`src/rtl/uart_pkg.sv`:
```
// Shared types and helpers for the UART receive path.
package uart_pkg;

  typedef enum logic [2:0] {
    IDLE,
    START,
    DATA,
    PARITY,
    STOP
  } rx_state_t;

  localparam logic [1:0] PAR_NONE = 2'b00;
  localparam logic [1:0] PAR_ODD  = 2'b01;
  localparam logic [1:0] PAR_EVEN = 2'b10;

  // Width of the oversample tick counter.
  function automatic int unsigned cnt_width(input int unsigned oversample);
    return $clog2(oversample);
  endfunction

endpackage

```
`src/rtl/uart_rx_sipo_if.sv`:
```
// Receiver bus: baud/line/config inputs and the captured frame fields for ErrorCheck.
interface uart_rx_sipo_if #(
  parameter int unsigned DATA_BITS = 8
);
  logic                 baud_tick;
  logic                 rx_in;
  logic [1:0]           parity_type;
  logic [DATA_BITS-1:0] raw_data;
  logic                 start_bit;
  logic                 parity_bit;
  logic                 stop_bit;
  logic                 recieved_flag;
  logic                 busy;

  modport master (
    input  baud_tick, rx_in, parity_type,
    output raw_data, start_bit, parity_bit, stop_bit, recieved_flag, busy
  );

  modport slave (
    output baud_tick, rx_in, parity_type,
    input  raw_data, start_bit, parity_bit, stop_bit, recieved_flag, busy
  );
endinterface

```
`src/rtl/uart_rx_sync.sv`:
```
// RX line synchroniser; with RX_MAJORITY_EN defined, bit_c is a 2-of-3 vote
// over the current and two previous baud-tick samples, otherwise it is rx_s.
module uart_rx_sync (
  input  logic clk,
  input  logic reset_n,
`ifdef RX_MAJORITY_EN
  input  logic baud_tick,
`endif
  input  logic rx_in,
  output logic rx_s,
  output logic bit_c
);

  logic meta;

  // Two-flop synchroniser, idle-high after reset.
  always_ff @(posedge clk or posedge reset_n) begin
    if (reset_n) begin
      meta <= 1'b1;
      rx_s <= 1'b1;
    end else begin
      meta <= rx_in;
      rx_s <= meta;
    end
  end

`ifdef RX_MAJORITY_EN
  logic [1:0] hist;

  always_ff @(posedge clk or posedge reset_n) begin
    if (reset_n) begin
      hist <= 2'b11;
    end else if (baud_tick) begin
      hist <= {hist[0], rx_s};
    end
  end

  assign bit_c = (rx_s & hist[0]) | (rx_s & hist[1]) | (hist[0] & hist[1]);
`else
  assign bit_c = rx_s;
`endif

endmodule

```
`src/rtl/uart_rx_sipo.sv`:
```
// UART receive front end: start detection, mid-bit sampling and deserialisation.
// Define RX_MAJORITY_EN for 3-sample majority voting of each bit.
module uart_rx_sipo
  import uart_pkg::*;
#(
  parameter int unsigned DATA_BITS  = 8,
  parameter int unsigned PARITY_EN  = 1,
  parameter int unsigned OVERSAMPLE = 16
) (
  input logic            clk,
  input logic            reset_n,
  uart_rx_sipo_if.master bus
);

  localparam int unsigned CNT_W = cnt_width(OVERSAMPLE);
  localparam int unsigned IDX_W = $clog2(DATA_BITS);
  localparam logic [CNT_W-1:0] MID_START = CNT_W'(OVERSAMPLE / 2 - 1);
  localparam logic [CNT_W-1:0] MID_BIT   = CNT_W'(OVERSAMPLE - 1);
  localparam logic [IDX_W-1:0] LAST_IDX  = IDX_W'(DATA_BITS - 1);

  rx_state_t            state_q, state_d;
  logic [CNT_W-1:0]     cnt_q, cnt_d;
  logic [IDX_W-1:0]     idx_q, idx_d;
  logic [1:0]           ptype_q, ptype_d;
  logic [DATA_BITS-1:0] raw_q, raw_d;
  logic                 start_q, start_d;
  logic                 par_q, par_d;
  logic                 stop_q, stop_d;
  logic                 flag_q, flag_d;
  logic                 busy_q, busy_d;
  logic                 rx_s, bit_c;
  logic                 mid_c, slot_c;

  uart_rx_sync u_sync (
    .clk       (clk),
    .reset_n   (reset_n),
`ifdef RX_MAJORITY_EN
    .baud_tick (bus.baud_tick),
`endif
    .rx_in     (bus.rx_in),
    .rx_s      (rx_s),
    .bit_c     (bit_c)
  );

  assign mid_c  = (state_q == START) ? (cnt_q == MID_START) : (cnt_q == MID_BIT);
  assign slot_c = (PARITY_EN != 0) && ((ptype_q == PAR_ODD) || (ptype_q == PAR_EVEN));

  always_ff @(posedge clk or posedge reset_n) begin
    if (reset_n) begin
      state_q <= IDLE;
      cnt_q   <= '0;
      idx_q   <= '0;
      ptype_q <= PAR_NONE;
      raw_q   <= '0;
      start_q <= 1'b0;
      par_q   <= 1'b0;
      stop_q  <= 1'b1;
      flag_q  <= 1'b0;
      busy_q  <= 1'b0;
    end else begin
      state_q <= state_d;
      cnt_q   <= cnt_d;
      idx_q   <= idx_d;
      ptype_q <= ptype_d;
      raw_q   <= raw_d;
      start_q <= start_d;
      par_q   <= par_d;
      stop_q  <= stop_d;
      flag_q  <= flag_d;
      busy_q  <= busy_d;
    end
  end

  // Next-state and field capture; everything advances only on baud_tick.
  always_comb begin
    state_d = state_q;
    cnt_d   = cnt_q;
    idx_d   = idx_q;
    ptype_d = ptype_q;
    raw_d   = raw_q;
    start_d = start_q;
    par_d   = par_q;
    stop_d  = stop_q;
    flag_d  = 1'b0;

    if (bus.baud_tick) begin
      if (state_q != IDLE) begin
        cnt_d = mid_c ? '0 : cnt_q + CNT_W'(1);
      end
      unique case (state_q)
        IDLE: begin
          if (!rx_s) begin
            state_d = START;
            cnt_d   = '0;
            ptype_d = bus.parity_type;
          end
        end
        START: begin
          // A high sample here is a glitch: drop it without touching the fields.
          if (mid_c) begin
            if (bit_c) begin
              state_d = IDLE;
            end else begin
              start_d = bit_c;
              idx_d   = '0;
              state_d = DATA;
            end
          end
        end
        DATA: begin
          if (mid_c) begin
            raw_d[idx_q] = bit_c;
            idx_d        = idx_q + IDX_W'(1);
            if (idx_q == LAST_IDX) begin
              if (slot_c) begin
                state_d = PARITY;
              end else begin
                par_d   = 1'b0;
                state_d = STOP;
              end
            end
          end
        end
        PARITY: begin
          if (mid_c) begin
            par_d   = bit_c;
            state_d = STOP;
          end
        end
        STOP: begin
          if (mid_c) begin
            stop_d  = bit_c;
            flag_d  = 1'b1;
            state_d = IDLE;
          end
        end
        default: state_d = IDLE;
      endcase
    end

    busy_d = (state_d != IDLE);
  end

  assign bus.raw_data      = raw_q;
  assign bus.start_bit     = start_q;
  assign bus.parity_bit    = par_q;
  assign bus.stop_bit      = stop_q;
  assign bus.recieved_flag = flag_q;
  assign bus.busy          = busy_q;

endmodule

```
`src/flat_wrapper.sv`:
```
// flat-port wrapper written by rule: the top's interface ports become plain ports
module uart_rx_sipo_flat import uart_pkg::*;
#(
  parameter int unsigned DATA_BITS  = 8,
  parameter int unsigned PARITY_EN  = 1,
  parameter int unsigned OVERSAMPLE = 16
)
  (clk, reset_n, bus_baud_tick, bus_rx_in, bus_parity_type, bus_raw_data, bus_start_bit, bus_parity_bit, bus_stop_bit, bus_recieved_flag, bus_busy);
  uart_rx_sipo_if #(.DATA_BITS(DATA_BITS)) bus_i ();
  input logic clk;
  input logic reset_n;
  input wire logic [$bits(bus_i.baud_tick)-1:0] bus_baud_tick;
  input wire logic [$bits(bus_i.rx_in)-1:0] bus_rx_in;
  input wire logic [$bits(bus_i.parity_type)-1:0] bus_parity_type;
  output wire logic [$bits(bus_i.raw_data)-1:0] bus_raw_data;
  output wire logic [$bits(bus_i.start_bit)-1:0] bus_start_bit;
  output wire logic [$bits(bus_i.parity_bit)-1:0] bus_parity_bit;
  output wire logic [$bits(bus_i.stop_bit)-1:0] bus_stop_bit;
  output wire logic [$bits(bus_i.recieved_flag)-1:0] bus_recieved_flag;
  output wire logic [$bits(bus_i.busy)-1:0] bus_busy;
  assign bus_i.baud_tick = bus_baud_tick;
  assign bus_i.rx_in = bus_rx_in;
  assign bus_i.parity_type = bus_parity_type;
  assign bus_raw_data = bus_i.raw_data;
  assign bus_start_bit = bus_i.start_bit;
  assign bus_parity_bit = bus_i.parity_bit;
  assign bus_stop_bit = bus_i.stop_bit;
  assign bus_recieved_flag = bus_i.recieved_flag;
  assign bus_busy = bus_i.busy;
  uart_rx_sipo #(.DATA_BITS(DATA_BITS), .PARITY_EN(PARITY_EN), .OVERSAMPLE(OVERSAMPLE)) u_core (.clk(clk), .reset_n(reset_n), .bus(bus_i));
endmodule
```
`config.mk`:
```
export PLATFORM = ihp-sg13g2
export DESIGN_NAME = uart_rx_sipo_flat
export DESIGN_NICKNAME = d
export VERILOG_FILES = /design/src/rtl/uart_pkg.sv /design/src/rtl/uart_rx_sipo_if.sv /design/src/rtl/uart_rx_sync.sv /design/src/rtl/uart_rx_sipo.sv /design/src/flat_wrapper.sv
export SDC_FILE = /design/constraint.sdc
export NUM_CORES = 1
export LEC_CHECK = 0
export BUFFER_PORTS_ARGS = -buffer_cell sg13g2_buf_2
export CELL_PAD_IN_SITES_DETAIL_PLACEMENT = 0
export CELL_PAD_IN_SITES_GLOBAL_PLACEMENT = 1
export CORE_MARGIN = 24
export CORE_UTILIZATION = 46
export CTS_CLUSTER_SIZE = 6
export DETAILED_ROUTE_END_ITERATION = 12
export PLACE_DENSITY_LB_ADDON = 0.05
export SYNTH_ARGS = -nofsm -noshare
export SYNTH_HDL_FRONTEND = slang
export SYNTH_SLANG_ARGS = --single-unit
```
`constraint.sdc`:
```
create_clock -name clk -period 1.35 [get_ports clk]
set_input_delay 0.0675 -clock clk [delete_from_list [all_inputs] [get_ports clk]]
set_output_delay 0.0675 -clock clk [all_outputs]
set_load 0.01 [all_outputs]
```
== Yosys cells after proc, flatten, opt, wreduce, memory -nomap -nowiden ==
Cells that the tools add are included.
W data, S select, Z words.

* Add/sub/neg operators: 2
* Multipliers: 0
* Div/mod/pow operators: 0
* Order comparisons: 2
* Eq/ne operators: 15
* Shift-type cells: 0
* Muxes and demuxes: 30
* Bitwise logic cells: 1
* Reduce and logical (&&, ||, !) cells: 12

{| class="wikitable"
|+ Operators with widths
! cell !! count
|-
| $mux W3 || 11
|-
| $mux W4 || 4
|-
| $pmux W3 S5 || 1
|-
| $mux W1 || 9
|-
| $reduce_and A3 Y1 || 3
|-
| $bwmux W8 || 1
|-
| $ne A2 B1 Y1 const B || 4
|-
| $eq A3 B2 Y1 const B || 2
|-
| $eq A3 B3 Y1 const B || 2
|-
| $pmux W3 S2 || 1
|-
| $reduce_and A6 Y1 || 1
|-
| $reduce_bool A3 Y1 || 2
|-
| $reduce_and A5 Y1 || 1
|-
| $add A4 B1 Y4 const B || 1
|-
| $eq A4 B3 Y1 const B || 1
|-
| $eq A4 B4 Y1 const B || 1
|-
| $lt A3 B4 Y1 const B || 1
|-
| $ne A2 B2 Y1 const B || 2
|-
| $reduce_bool A2 Y1 || 2
|-
| $add A3 B1 Y3 const B || 1
|-
| $demux W1 S3 || 1
|-
| $eq A3 B1 Y1 const B || 1
|-
| $ge A3 B1 Y1 const B || 1
|-
| $logic_not A3 Y1 || 1
|-
| 7 further kinds || 7
|}

* Register bits: 26
* Latch bits: 0
* Memory bits (writable): 0
* ROM bits: 0
* Bits of input ports: 6
* Output and inout bits: 13
* Logic and storage cells: 73
* Memories: 0

== Depth between registers and ports, before layout ==
Gate-level depths: netlist of the first run.

* Word-level depth: 8
* Gate-level depth with buffers: 6
* Mapped depth without buffers: 4

== Hierarchy ==
A second synthesis of the first run with hierarchy kept.

* Cell total of the unflattened synthesis: 146
* Area, all modules: 2592.7 µm²

{| class="wikitable"
|+ Modules (own cells, without submodules)
! module !! instances !! cells each !! area each (µm²) !! seq. area each (µm²)
|-
| uart_rx_sipo || 1 || 140 || 2465.7 || 1175.7
|-
| uart_rx_sync || 1 || 6 || 127.0 || 98.0
|}

== Worst setup path after synthesis of the first run ==
OpenSTA, ideal clock, no wires.

* Path kind: flip-flop to flip-flop
* Start: reg u_core.cnt_q[0]
* End: reg u_core.raw_q[0], in the netlist u_core.bus.raw_data[0]
* Library setup time: 0.118 ns
* Arrival: 0.907 ns
* Required time: 1.232 ns
* Setup slack: 0.325 ns
* Stages on the path, launching flop included: 6
* Path buffers: 1
* Clock period less this slack: 1.025 ns
* Cell sequence: dfrbpq_1 > nand4_1 > buf_4 > nor4_2 > nand3_1 > mux2_1

* Word-level cells in the longest chain between the ends: 3
* Elaborated cells on any way between the ends: 4
* Those cells by class: 2 x eq/ne; 1 x mux; 1 x reduce/logical

{| class="wikitable"
|+ Ends and longest elaborated chain
! what !! RTL line !! RTL
|-
| from (decl) || uart_rx_sipo.sv:22 || <nowiki>logic [CNT_W-1:0] cnt_q, cnt_d;</nowiki>
|-
| from (signal assigned) || uart_rx_sipo.sv:62 || <nowiki>cnt_q <= cnt_d;</nowiki>
|-
| $eq A4 B4 Y1 / $eq A4 B3 Y1 (equally long branches) || uart_rx_sipo.sv:45 || <nowiki>assign mid_c = (state_q == START) ? (cnt_q == MID_START) : (cnt_q == MID_BIT);</nowiki>
|-
| $mux W1 (*) || uart_rx_sipo.sv:45 ||
|-
| $reduce_and A3 Y1 (no source line) (*) || n/a ||
|-
| to (signal assigned) || uart_rx_sipo.sv:65 || <nowiki>raw_q <= raw_d;</nowiki>
|-
| to (decl) || uart_rx_sipo.sv:25 || <nowiki>logic [DATA_BITS-1:0] raw_q, raw_d;</nowiki>
|}

Every way passes the cells marked *; elsewhere a longest branch is shown, timed or not.
A chain may end at the register's enable or synchronous reset.

== Worst setup path in the final report of the first run ==
* Start: reg u_core.cnt_q[0]
* End: reg u_core.raw_q[1], in the netlist u_core.bus.raw_data[1]

The elaborated chain is that of the path after synthesis.

==> run metrics, run 1 <==
run status finished clean; largest buffer count on any clock path 2; FF+latch count, synth 26; Cells after Synth 135; number of warnings reported in the yosys synthesis log 1; die span in x 120 um; number of setup violations in the final report 0; global route overflow 0; Crit path largest cell delay 0.27 ns; slew at the pin with the worst max-slew slack about 0.26 ns; Final GP Congestion 0.516; clock tree root driver cell sg13g2_buf_4; number of gates resized after cts 0; CTS sink cnt 26; number of antenna repair diodes 0; number of top-level pins 19; element type at the critical path end register; tap cells 0; Remaining DRCs 0; floorplan die area 0.0145 sq mm; switching share of total power 26.7%; nets in the synthesized netlist between 100 and 150; largest clock skew in the final design roughly 0.0056 ns; portion of netlist area occupied by mux cells 9.02%; final hold vios 0; share of final-layout standard cells stronger than drive strength 1 15.8%; start of the worst register-to-register path u_core.cnt_q[0]; insertion delay to the later sink of the worst-skew pair 0.19 ns; termination of the worst setup path u_core.bus.raw_data[1]; achievable frequency 811 MHz; cell with the largest stage delay on the worst path sg13g2_dfrbpq_1; Setup Crit Path Kind reg -> reg; arrival time worst endpoint 1.31 ns; Total GRT Usage 4.06%; clock tree from TritonCTS done; Seq/Total Area, Yosys 52.7%; number of cells traversed by the worst register-to-register path 5; part of the total power dissipated in the clock network a little under an eighth; Max transition margin 89.7%; Initial Util 49.3%; ordered list of cells on the worst path nand4_1, buf_1, nor4_2, nand3_1, mux2_1; initial antenna violation count 0; reg-to-reg slack, setup 0.12 ns; final sum of negative setup slack 0 ns; final core occ 54.6%; destination of the worst register-to-register timing path u_core.bus.raw_data[1]; power density cells 944 mW/mm^2; shortest clock period the worst path allows after layout 1.23 ns; simple-gate share of the synthesized area about 22%; CP startpoint u_core.cnt_q[0]; Internal about 1800 uW; Iter 0 DRT Violations 47; WL/cell 24.0 um; via count 999; sequential fraction of design power 61.0%; unique cell type count in the Yosys netlist 30; max-slew violation count 0; clock transition at the register clock pins on the worst setup and hold paths after CTS 0.05 ns; Via density about 6.1; Leak Pwr 0.153 uW; Psw approximately 670 uW; number of detailed-route iterations in the first pass 4; number of max-cap violations 0; clock buffers created by TritonCTS 5; number of max-fanout violations in the final report 0; fraction of the mapped netlist area in compound gates just over 9%; layout-stage area growth over the synthesis result 10.7%; post-CTS setup-driven buffer insertion count 0; FP Rows 18; required time at the endpoint of the critical path 1.43 ns; overall routed net length slightly below 4000 um; critical path launch point type register; fill cell instance count of the final layout 271; vertical die dimension 120 um; share of the cycle needed by the critical path after routing 91.3%; main combinational cell family by area after synthesis simple AND/OR/NAND/NOR gates; CP max FO 8; detailed-placement wirelength estimate 3120 um; Peak supply drop ~5.3 mV; mean instance size in the synthesized netlist 17.9 sq um; post-route ant nets 0; proportion of power drawn by combinational gates 27.1%; first-pass GRT wire length 6420 um; unrepaired setup endpoints after global routing no; CTS H-tree depth 2; XOR/XNOR Fraction of Synth Area 0.601%; netlist area before placement 0.00241 sq mm; number of global-route vias before repair 1028; core area about 0.0049 sq mm; number of nets at the end of the flow 171; worst min-delay path class in -> reg; number of port buffers 17; largest net degree at the start of global routing 9
[kinds of logic after synthesis]
group                     Yosys count
muxes                              12
other                               1
AOI/OAI and AO/OA                  21
DFF                                26
buffers and inverters              20
xor gates and xnor gates            1
and+or+nand+nor                    54
[synthesized netlist by cell type]
library cell | count | area, sq um
sg13g2_nand2_1 | 11 | 79.8
sg13g2_buf_4 | 2 | 29.0
sg13g2_inv_1 | 13 | 70.8
sg13g2_nor4_2 | 1 | 21.8
sg13g2_tielo | 1 | 7.26
sg13g2_and2_1 | 3 | 27.2
sg13g2_nor3_2 | 2 | 32.7
sg13g2_a21o_1 | 3 | 38.1
sg13g2_buf_2 | 1 | 9.07
sg13g2_nand2b_1 | 3 | 27.2
sg13g2_and4_1 | 1 | 14.5
sg13g2_nor2_1 | 2 | 14.5
sg13g2_a221oi_1 | 3 | 43.5
sg13g2_o21ai_1 | 10 | 90.7
sg13g2_nand4_1 | 3 | 32.7
sg13g2_nor4_1 | 4 | 43.5
sg13g2_buf_1 | 3 | 21.8
sg13g2_nand3_1 | 7 | 63.5
sg13g2_nand3b_1 | 1 | 12.7
sg13g2_dfrbpq_1 | 26 | 1270
sg13g2_xnor2_1 | 1 | 14.5
sg13g2_a22oi_1 | 1 | 10.8
sg13g2_or2_1 | 1 | 9.07
sg13g2_nor3_1 | 8 | 72.6
sg13g2_and3_1 | 2 | 25.4
sg13g2_nor2b_1 | 4 | 36.3
sg13g2_nand2b_2 | 1 | 14.5
sg13g2_a21oi_1 | 4 | 36.3
sg13g2_mux2_1 | 12 | 218
sg13g2_buf_8 | 1 | 23.6
[worst max-delay path: cells and delay by family, from the launching register on]
kind                   cells  cell delay, ns
and+or+nand+nor            3            0.54
DFF                        1            0.27
buffers and inverters      1            0.16
muxes                      1            0.15
[state kept, by name (all words and copies together) (netlist names), 2 cells and up]
name / flops
u_core.cnt_q: 4
u_core.state_q: 3
u_core.bus.raw_data: 8
u_core.ptype_q: 2
u_core.idx_q: 3
[through the flow]
stage	hold slack [ns]	area, sq um	cells	worst slack [ns]	power [uW]
finish	0.0636	2670	165	0.117	2520
CTS	0.0611	2670	165	0.145	2530
detailed placement	0.177	2570	157	0.164	2230
global placement	0.176	2570	157	0.201	2220
global route	0.0574	2670	165	0.0678	2670
floorplan	0.118	2410	135	0.325	2030
[cell usage in the layout (no fill, tap or decap), drive strengths merged, types with 3 or more instances in the layout]
| cell | n |
|---|---|
| a21o | 3 |
| a21oi | 4 |
| a221oi | 3 |
| and2 | 3 |
| buf | 34 |
| dfrbpq | 26 |
| inv | 15 |
| mux2 | 12 |
| nand2 | 11 |
| nand2b | 4 |
| nand3 | 7 |
| nand4 | 3 |
| nor2b | 4 |
| nor3 | 10 |
| nor4 | 5 |
| o21ai | 10 |
[routing by layer]
metal	global-route usage, %	vias to the layer above	wire, um
Metal2	10.2	438	2110
Metal5	0	-	0
Metal4	0	0	30
Metal3	6.46	10	1820
Metal1	-	551	-
[power by group through the flow]
stage | sequential, uW | clock [uW] | combinational, uW
floorplan | 1520 | 0 | 507
global placement | 1550 | 0 | 673
detailed placement | 1560 | 0 | 678
CTS | 1540 | 308 | 685
global route | 1570 | 339 | 764
finish | 1540 | 301 | 683
[what timing repair did]
action                                  4_1_cts  5_1_grt
hold buffers                                  1        0
endpoints found under the setup margin        0        0
endpoints found under the hold margin         1        0
[area by class of cell]
class	instances	area, sq um	area share [%]
Sequential cell	26	1270	47.7
Tie cell	1	7.26	0.272
Inverter	13	70.8	2.65
Multi-Input combinational cell	88	980	36.7
Clock buffer	5	72.6	2.72
Clock inverter	2	10.9	0.407
Timing Repair Buffer	30	258	9.64
[worst min-delay path by stage]
stage | from | end | slack [ns] | cells after the start
3_5_place_dp | bus_rx_in | u_core.u_sync.meta | 0.18 | 2
3_3_place_gp | bus_rx_in | u_core.u_sync.meta | 0.18 | 2
5_1_grt | bus_parity_type[1] | u_core.ptype_q[1] | 0.06 | 2
4_1_cts | bus_parity_type[1] | u_core.ptype_q[1] | 0.06 | 2
2_1_floorplan | bus_rx_in | u_core.u_sync.meta | 0.12 | 1
6_report | bus_parity_type[1] | u_core.ptype_q[1] | 0.06 | 2
Power figures use the tool's default switching activity.
==> inputs of run 2 (changes only) <==
--- a/config.mk
+++ b/config.mk
@@ -9,9 +9,10 @@
 export CELL_PAD_IN_SITES_DETAIL_PLACEMENT = 0
 export CELL_PAD_IN_SITES_GLOBAL_PLACEMENT = 1
 export CORE_MARGIN = 24
-export CORE_UTILIZATION = 46
+export CORE_UTILIZATION = 45
 export CTS_CLUSTER_SIZE = 6
 export DETAILED_ROUTE_END_ITERATION = 12
+export GPL_TIMING_DRIVEN = 0
 export PLACE_DENSITY_LB_ADDON = 0.05
 export SYNTH_ARGS = -nofsm -noshare
 export SYNTH_HDL_FRONTEND = slang
==> run 2 against run 1 <==
  * Sequential cell count unchanged
  * Clock skew is 0.00077 ns higher
  * Cell area up 2.5%
  * Largest cell class unchanged
  * Die area up 1.3%
  * Critical path depth grew 1
  * Global-route usage increased by 0.13 points
  * Highest routed layer unchanged
==> run metrics, run 2 (same netlist as run 1, synthesis figures left out) <==
Crit path largest cell delay 0.19 ns (-0.08 ns); element type at the critical path end register; number of gates resized after cts 0 (unchanged); cell with the largest stage delay on the worst path sg13g2_mux2_1; vertical die dimension 121 um (+0.66%); Final GP Congestion 0.462 (-10%); number of nets at the end of the flow 176 (+2.9%); share of the cycle needed by the critical path after routing 89.2% (-2.1 points); largest buffer count on any clock path 2 (unchanged); number of max-fanout violations in the final report 0 (unchanged); minimum setup slack after placement 0.158 ns (-0.00647 ns); CTS sink cnt 26 (unchanged); Final Instance Count excl. Fillers 170 (+3.0%); clock buffers created by TritonCTS 5 (unchanged); number of antenna repair diodes 0 (unchanged); via count 1026 (+2.7%); clock transition at the register clock pins on the worst setup and hold paths after CTS 0.05 ns (about the same); Via density 6.04 (-0.32%); Peak supply drop 6.08 mV (+15%); layout-stage area growth over the synthesis result 13.4%; initial antenna violation count 0 (unchanged); shortest clock period the worst path allows after layout 1.20 ns (-0.0284 ns); floorplan die area 0.0147 sq mm (+1.3%); die span in x 121 um (+0.66%); worst min-delay path class in -> reg; number of max-cap violations 0 (unchanged); required time at the endpoint of the critical path 1.43 ns (about the same); Max transition margin 88.7% (-1.1 points); routed wire length on Metal4 40 um (+33%); critical path launch point type register; number of detailed-route iterations in the first pass 4 (unchanged); Iter 0 DRT Violations 47 (unchanged); cell area after layout 0.00274 sq mm (+2.5%); tap cells 0 (unchanged); Total GRT Usage 4.19% (+0.13 points); max-slew violation count 0 (unchanged); post-route total power 2560 uW (+1.5%); crit path buf inv count 2 (+1); Leak Pwr 0.153 uW (about the same); overall routed net length 4130 um (+4.2%); most used cells in the layout excluding fill and tap cells sg13g2_dfrbpq_1, sg13g2_buf_2, sg13g2_inv_1; final hold vios 0 (unchanged); family with the most delay on the worst path simple AND/OR/NAND/NOR gates; Initial Util 48.6% (-0.65 points); power density cells 934 mW/mm^2 (-1.0%); clock tree root driver cell sg13g2_buf_4; post-route ant nets 0 (unchanged); Setup Crit Path Kind reg -> reg; largest net degree at the start of global routing 9 (unchanged); final worst slack 0.145 ns (+0.0284 ns); CP max FO 8 (unchanged); Remaining DRCs 0 (unchanged); uppermost routed layer Metal4; final sum of negative setup slack 0 ns (unchanged); WL Metal2 2210 um (+4.9%); FP Rows 18 (unchanged); achievable frequency 830 MHz (+2.4%); unrepaired setup endpoints after global routing no; most common cell after layout, fill and taps aside sg13g2_dfrbpq_1; placed cell areas 0.00264 sq mm (+2.6%); ordered list of cells on the worst path buf_4, buf_1, nor2b_1, nand4_1, nor3_1, mux2_1; slew at the pin with the worst max-slew slack 0.284 ns (+0.0266 ns); largest clock skew in the final design 0.00642 ns (+0.000775 ns); share of final-layout standard cells stronger than drive strength 1 17.1% (+1.3 points); Metal3 Wirelength 1870 um (+3.0%); first-pass GRT wire length 6620 um (+3.1%); number of setup violations in the final report 0 (unchanged); number of top-level pins 19 (unchanged); clock tree from TritonCTS done; number of port buffers 16 (-1); run status finished clean; global route overflow 0 (unchanged); arrival time worst endpoint 1.28 ns (-0.03 ns); core area 0.00496 sq mm (+1.3%); insertion delay to the later sink of the worst-skew pair 0.20 ns (about the same); flip-flop count of the largest register, all copies and words added 8 (unchanged); DP Cell Count 162 (+3.2%); CTS H-tree depth 2 (unchanged); number of global-route vias before repair 1057 (+2.8%); WL/cell 24.3 um (+1.2%); detailed-placement wirelength estimate 3270 um (+4.9%)
==> run 2: per-layer routing <==
metal	vias to the layer above	global-route usage, %
Metal5	-	0
Metal3	11	6.55
Metal4	0	0
Metal1	562	-
Metal2	453	10.7
==> run 2: worst paths after layout <==
check | cells after the start | end | start | slack, ns
max | 6 | u_core.bus.raw_data[6] | u_core.cnt_q[3] | 0.15
min | 2 | u_core.ptype_q[0] | bus_parity_type[0] | 0.06
max reg2reg | 6 | u_core.bus.raw_data[6] | u_core.cnt_q[3] | 0.15
min reg2reg | 0 | u_core.u_sync.bit_c | u_core.u_sync.meta | 0.21
max in group asynchronous | 5 | u_core.bus.recieved_flag | reset_n | 0.56
min in group asynchronous | 3 | u_core.idx_q[2] | reset_n | 0.23
==> run 2: repair_timing <==
| item | CTS | global route |
|---|---|---|
| hold endpoints to repair | 1 | 0 |
| setup buffers | 0 | 0 |
| hold buffers | 1 | 0 |
==> run 2: cell type report <==
type,instances,area [sq um]
plain buffers,7,83.5
clock buffers,5,72.6
clock inverters,2,10.9
fillers,275,2220
inverters,13,70.8
multi-input cells,88,980
flip-flops and latches,26,1270
tie cells,1,7.26
repair buffers,28,241
==> run 2: through the flow <==
step | utilization [%] | hold WS, ns
4_1_cts | 55.2 | 0.0510
6_report | 55.2 | 0.0607
5_1_grt | 55.2 | 0.0476
2_1_floorplan | - | 0.118
3_3_place_gp | 51.6 | 0.176
3_5_place_dp | 53.2 | 0.176
==> run 2: where the power goes <==
part	total [uW]	internal [uW]	switching [uW]
Sequential	1510	1390	124
Combinational	743	351	392
Clock	303	141	162
==> run 2: worst reg2reg max path: stages, from the launching register on <==
cell             delay (ns)
sg13g2_dfrbpq_1        0.18
sg13g2_buf_4           0.09
sg13g2_buf_1           0.15
sg13g2_nor2b_1         0.16
sg13g2_nand4_1         0.17
sg13g2_nor3_1          0.14
sg13g2_mux2_1          0.19
==> inputs of run 3 (changes only) <==
--- a/config.mk
+++ b/config.mk
@@ -9,7 +9,7 @@
 export CELL_PAD_IN_SITES_DETAIL_PLACEMENT = 0
 export CELL_PAD_IN_SITES_GLOBAL_PLACEMENT = 1
 export CORE_MARGIN = 24
-export CORE_UTILIZATION = 45
+export CORE_UTILIZATION = 30
 export CTS_CLUSTER_SIZE = 6
 export DETAILED_ROUTE_END_ITERATION = 12
 export GPL_TIMING_DRIVEN = 0
==> run 3 against run 2 <==
  * Setup slack got worse by 0.032 ns
  * Wire length up 14%
  * Register-to-register slack got worse by 0.03 ns
  * Cell area is 0.26% higher
  * Hold slack worse by 0.00079 ns
  * Global-route usage fell by 0.67 points
  * Sequential cell count unchanged
  * Critical path depth down 1
  * Critical path type unchanged
  * Highest routed layer unchanged
==> run metrics, run 3 (same netlist as run 1, synthesis figures left out) <==
number of top-level pins 19 (unchanged); floorplan die area 0.0190 sq mm (+29%); die span in x 138 um (+14%); post-CTS setup-driven buffer insertion count 0 (unchanged); most used cells in the layout excluding fill and tap cells sg13g2_dfrbpq_1, sg13g2_buf_2, sg13g2_buf_1, sg13g2_inv_1, sg13g2_mux2_1; number of setup violations in the final report 0 (unchanged); element type at the critical path end register; most common cell after layout, fill and taps aside sg13g2_dfrbpq_1; insertion delay to the later sink of the worst-skew pair 0.20 ns (about the same); number of max-fanout violations in the final report 0 (unchanged); number of antenna repair diodes 0 (unchanged); overall routed net length 4690 um (+14%); via count 1038 (+1.2%); Final GP Congestion 0.492 (+6.5%); arrival time worst endpoint 1.31 ns (+0.03 ns); worst min-delay path class in -> reg; minimum setup slack after placement 0.116 ns (-0.0418 ns); final hold vios 0 (unchanged); vertical die dimension 138 um (+14%); FP Rows 23 (+5); largest buffer count on any clock path 2 (unchanged); share of final-layout standard cells stronger than drive strength 1 17.0% (-0.10 points); fill cell instance count of the final layout 519 (+89%); power density cells 938 mW/mm^2 (+0.35%); core area 0.00776 sq mm (+56%); Fin Hold WS 0.0599 ns (-0.000787 ns); Total GRT Usage 3.51% (-0.67 points); largest net degree at the start of global routing 9 (unchanged); routed wire length on Metal4 39 um (-2.5%); number of global-route vias before repair 1122 (+6.1%); Setup Crit Path Kind reg -> reg; WL Metal2 2730 um (+23%); achievable frequency 809 MHz (-2.6%); Leak Pwr 0.321 uW (+110%); Metal3 Wirelength 1920 um (+2.7%); Iter 0 DRT Violations 33 (-30%); Via density 6.07 (+0.58%); shortest clock period the worst path allows after layout 1.24 ns (+0.0316 ns); clock transition at the register clock pins on the worst setup and hold paths after CTS 0.06 ns (about the same); number of nets at the end of the flow 177 (+0.57%); clock tree from TritonCTS done; detailed-placement wirelength estimate 3590 um (+9.9%); Remaining DRCs 0 (unchanged); slew at the pin with the worst max-slew slack 0.289 ns (+0.00488 ns); final worst slack 0.114 ns (-0.0316 ns); clock tree root driver cell sg13g2_buf_4; required time at the endpoint of the critical path 1.43 ns (about the same); CTS sink cnt 26 (unchanged); clock buffers created by TritonCTS 5 (unchanged); WL/cell 27.4 um (+13%); largest clock skew in the final design 0.00959 ns (+0.00316 ns); layout-stage area growth over the synthesis result 13.7%; final sum of negative setup slack 0 ns (unchanged); tap cells 0 (unchanged); run status finished clean; post-route ant nets 0 (unchanged); Peak supply drop 11.4 mV (+87%); number of gates resized after cts 0 (unchanged); CP max FO 8 (unchanged); initial antenna violation count 0 (unchanged); critical path launch point type register; flip-flop count of the largest register, all copies and words added 8 (unchanged); number of max-cap violations 0 (unchanged); max-slew violation count 0 (unchanged); final core occ 35.4% (-20 points); share of the cycle needed by the critical path after routing 91.6% (+2.3 points); global route overflow 0 (unchanged); Initial Util 31.1% (-18 points); number of port buffers 16 (unchanged); Max transition margin 88.5% (-0.19 points); first-pass GRT wire length 7260 um (+9.7%); CTS H-tree depth 2 (unchanged); unrepaired setup endpoints after global routing no; number of detailed-route iterations in the first pass 3 (-1)
==> run 3: cell count changes in the layout (fill, tap and decap cells not counted) <==
cell          before  now
sg13g2_buf_1      14   15
==> run 3: final cells by class <==
cell class	count	area [sq um]	area share (%)
inverters	13	70.8	2.58
flip-flops and latches	26	1270	46.4
clock inverters	2	10.9	0.396
plain buffers	7	83.5	3.04
clock buffers	5	72.6	2.64
tie cells	1	7.26	0.264
multi-input cells	88	980	35.7
repair buffers	29	249	9.05
==> run 3: per-layer routing <==
layer   track usage, %  share of wire (%)  up-vias
Metal5               0                  0        -
Metal4               0               0.83        0
Metal3            5.26                 41        8
Metal2            9.28                 58      466
Metal1               -                  -      564
==> run 3: worst max-delay path, cell delays in order (launching register included) <==
cell             delay [ns]
sg13g2_dfrbpq_1        0.27
sg13g2_nand4_1         0.15
sg13g2_buf_4           0.14
sg13g2_nor4_2          0.24
sg13g2_nand3_1         0.16
sg13g2_mux2_1          0.15
==> run 3: report_power, final <==
part | internal, uW | switching (uW) | total [uW]
Clock | 142 | 168 | 310
Combinational | 352 | 398 | 750
Sequential | 1390 | 127 | 1520
Total | 1880 | 693 | 2580
==> run 3: path summary, 6_finish.rpt <==
check	to	slack, ns	cells past startpoint	from
worst max-delay path	u_core.bus.raw_data[4]	0.11	5	u_core.cnt_q[0]
worst min-delay path	u_core.ptype_q[1]	0.06	2	bus_parity_type[1]
worst max register to register	u_core.bus.raw_data[4]	0.11	5	u_core.cnt_q[0]
worst min register to register	u_core.u_sync.bit_c	0.20	0	u_core.u_sync.meta
max in group asynchronous	u_core.bus.parity_bit	0.83	4	reset_n
min in group asynchronous	u_core.state_q[0]	0.37	4	reset_n
==> run 3: per-stage QoR <==
| stage | power (uW) | cell area, sq um | instances |
|---|---|---|---|
| 3_5_place_dp | 2290 | 2650 | 163 |
| 2_1_floorplan | 2030 | 2410 | 135 |
| 5_1_grt | 2740 | 2750 | 171 |
| 3_3_place_gp | 2250 | 2560 | 151 |
| 4_1_cts | 2600 | 2750 | 171 |
| 6_report | 2580 | 2750 | 171 |
==> run 3: repair_timing <==
action	CTS	global route
endpoints found under the setup margin	0	0
hold endpoints to repair	1	0
hold buffers	1	0
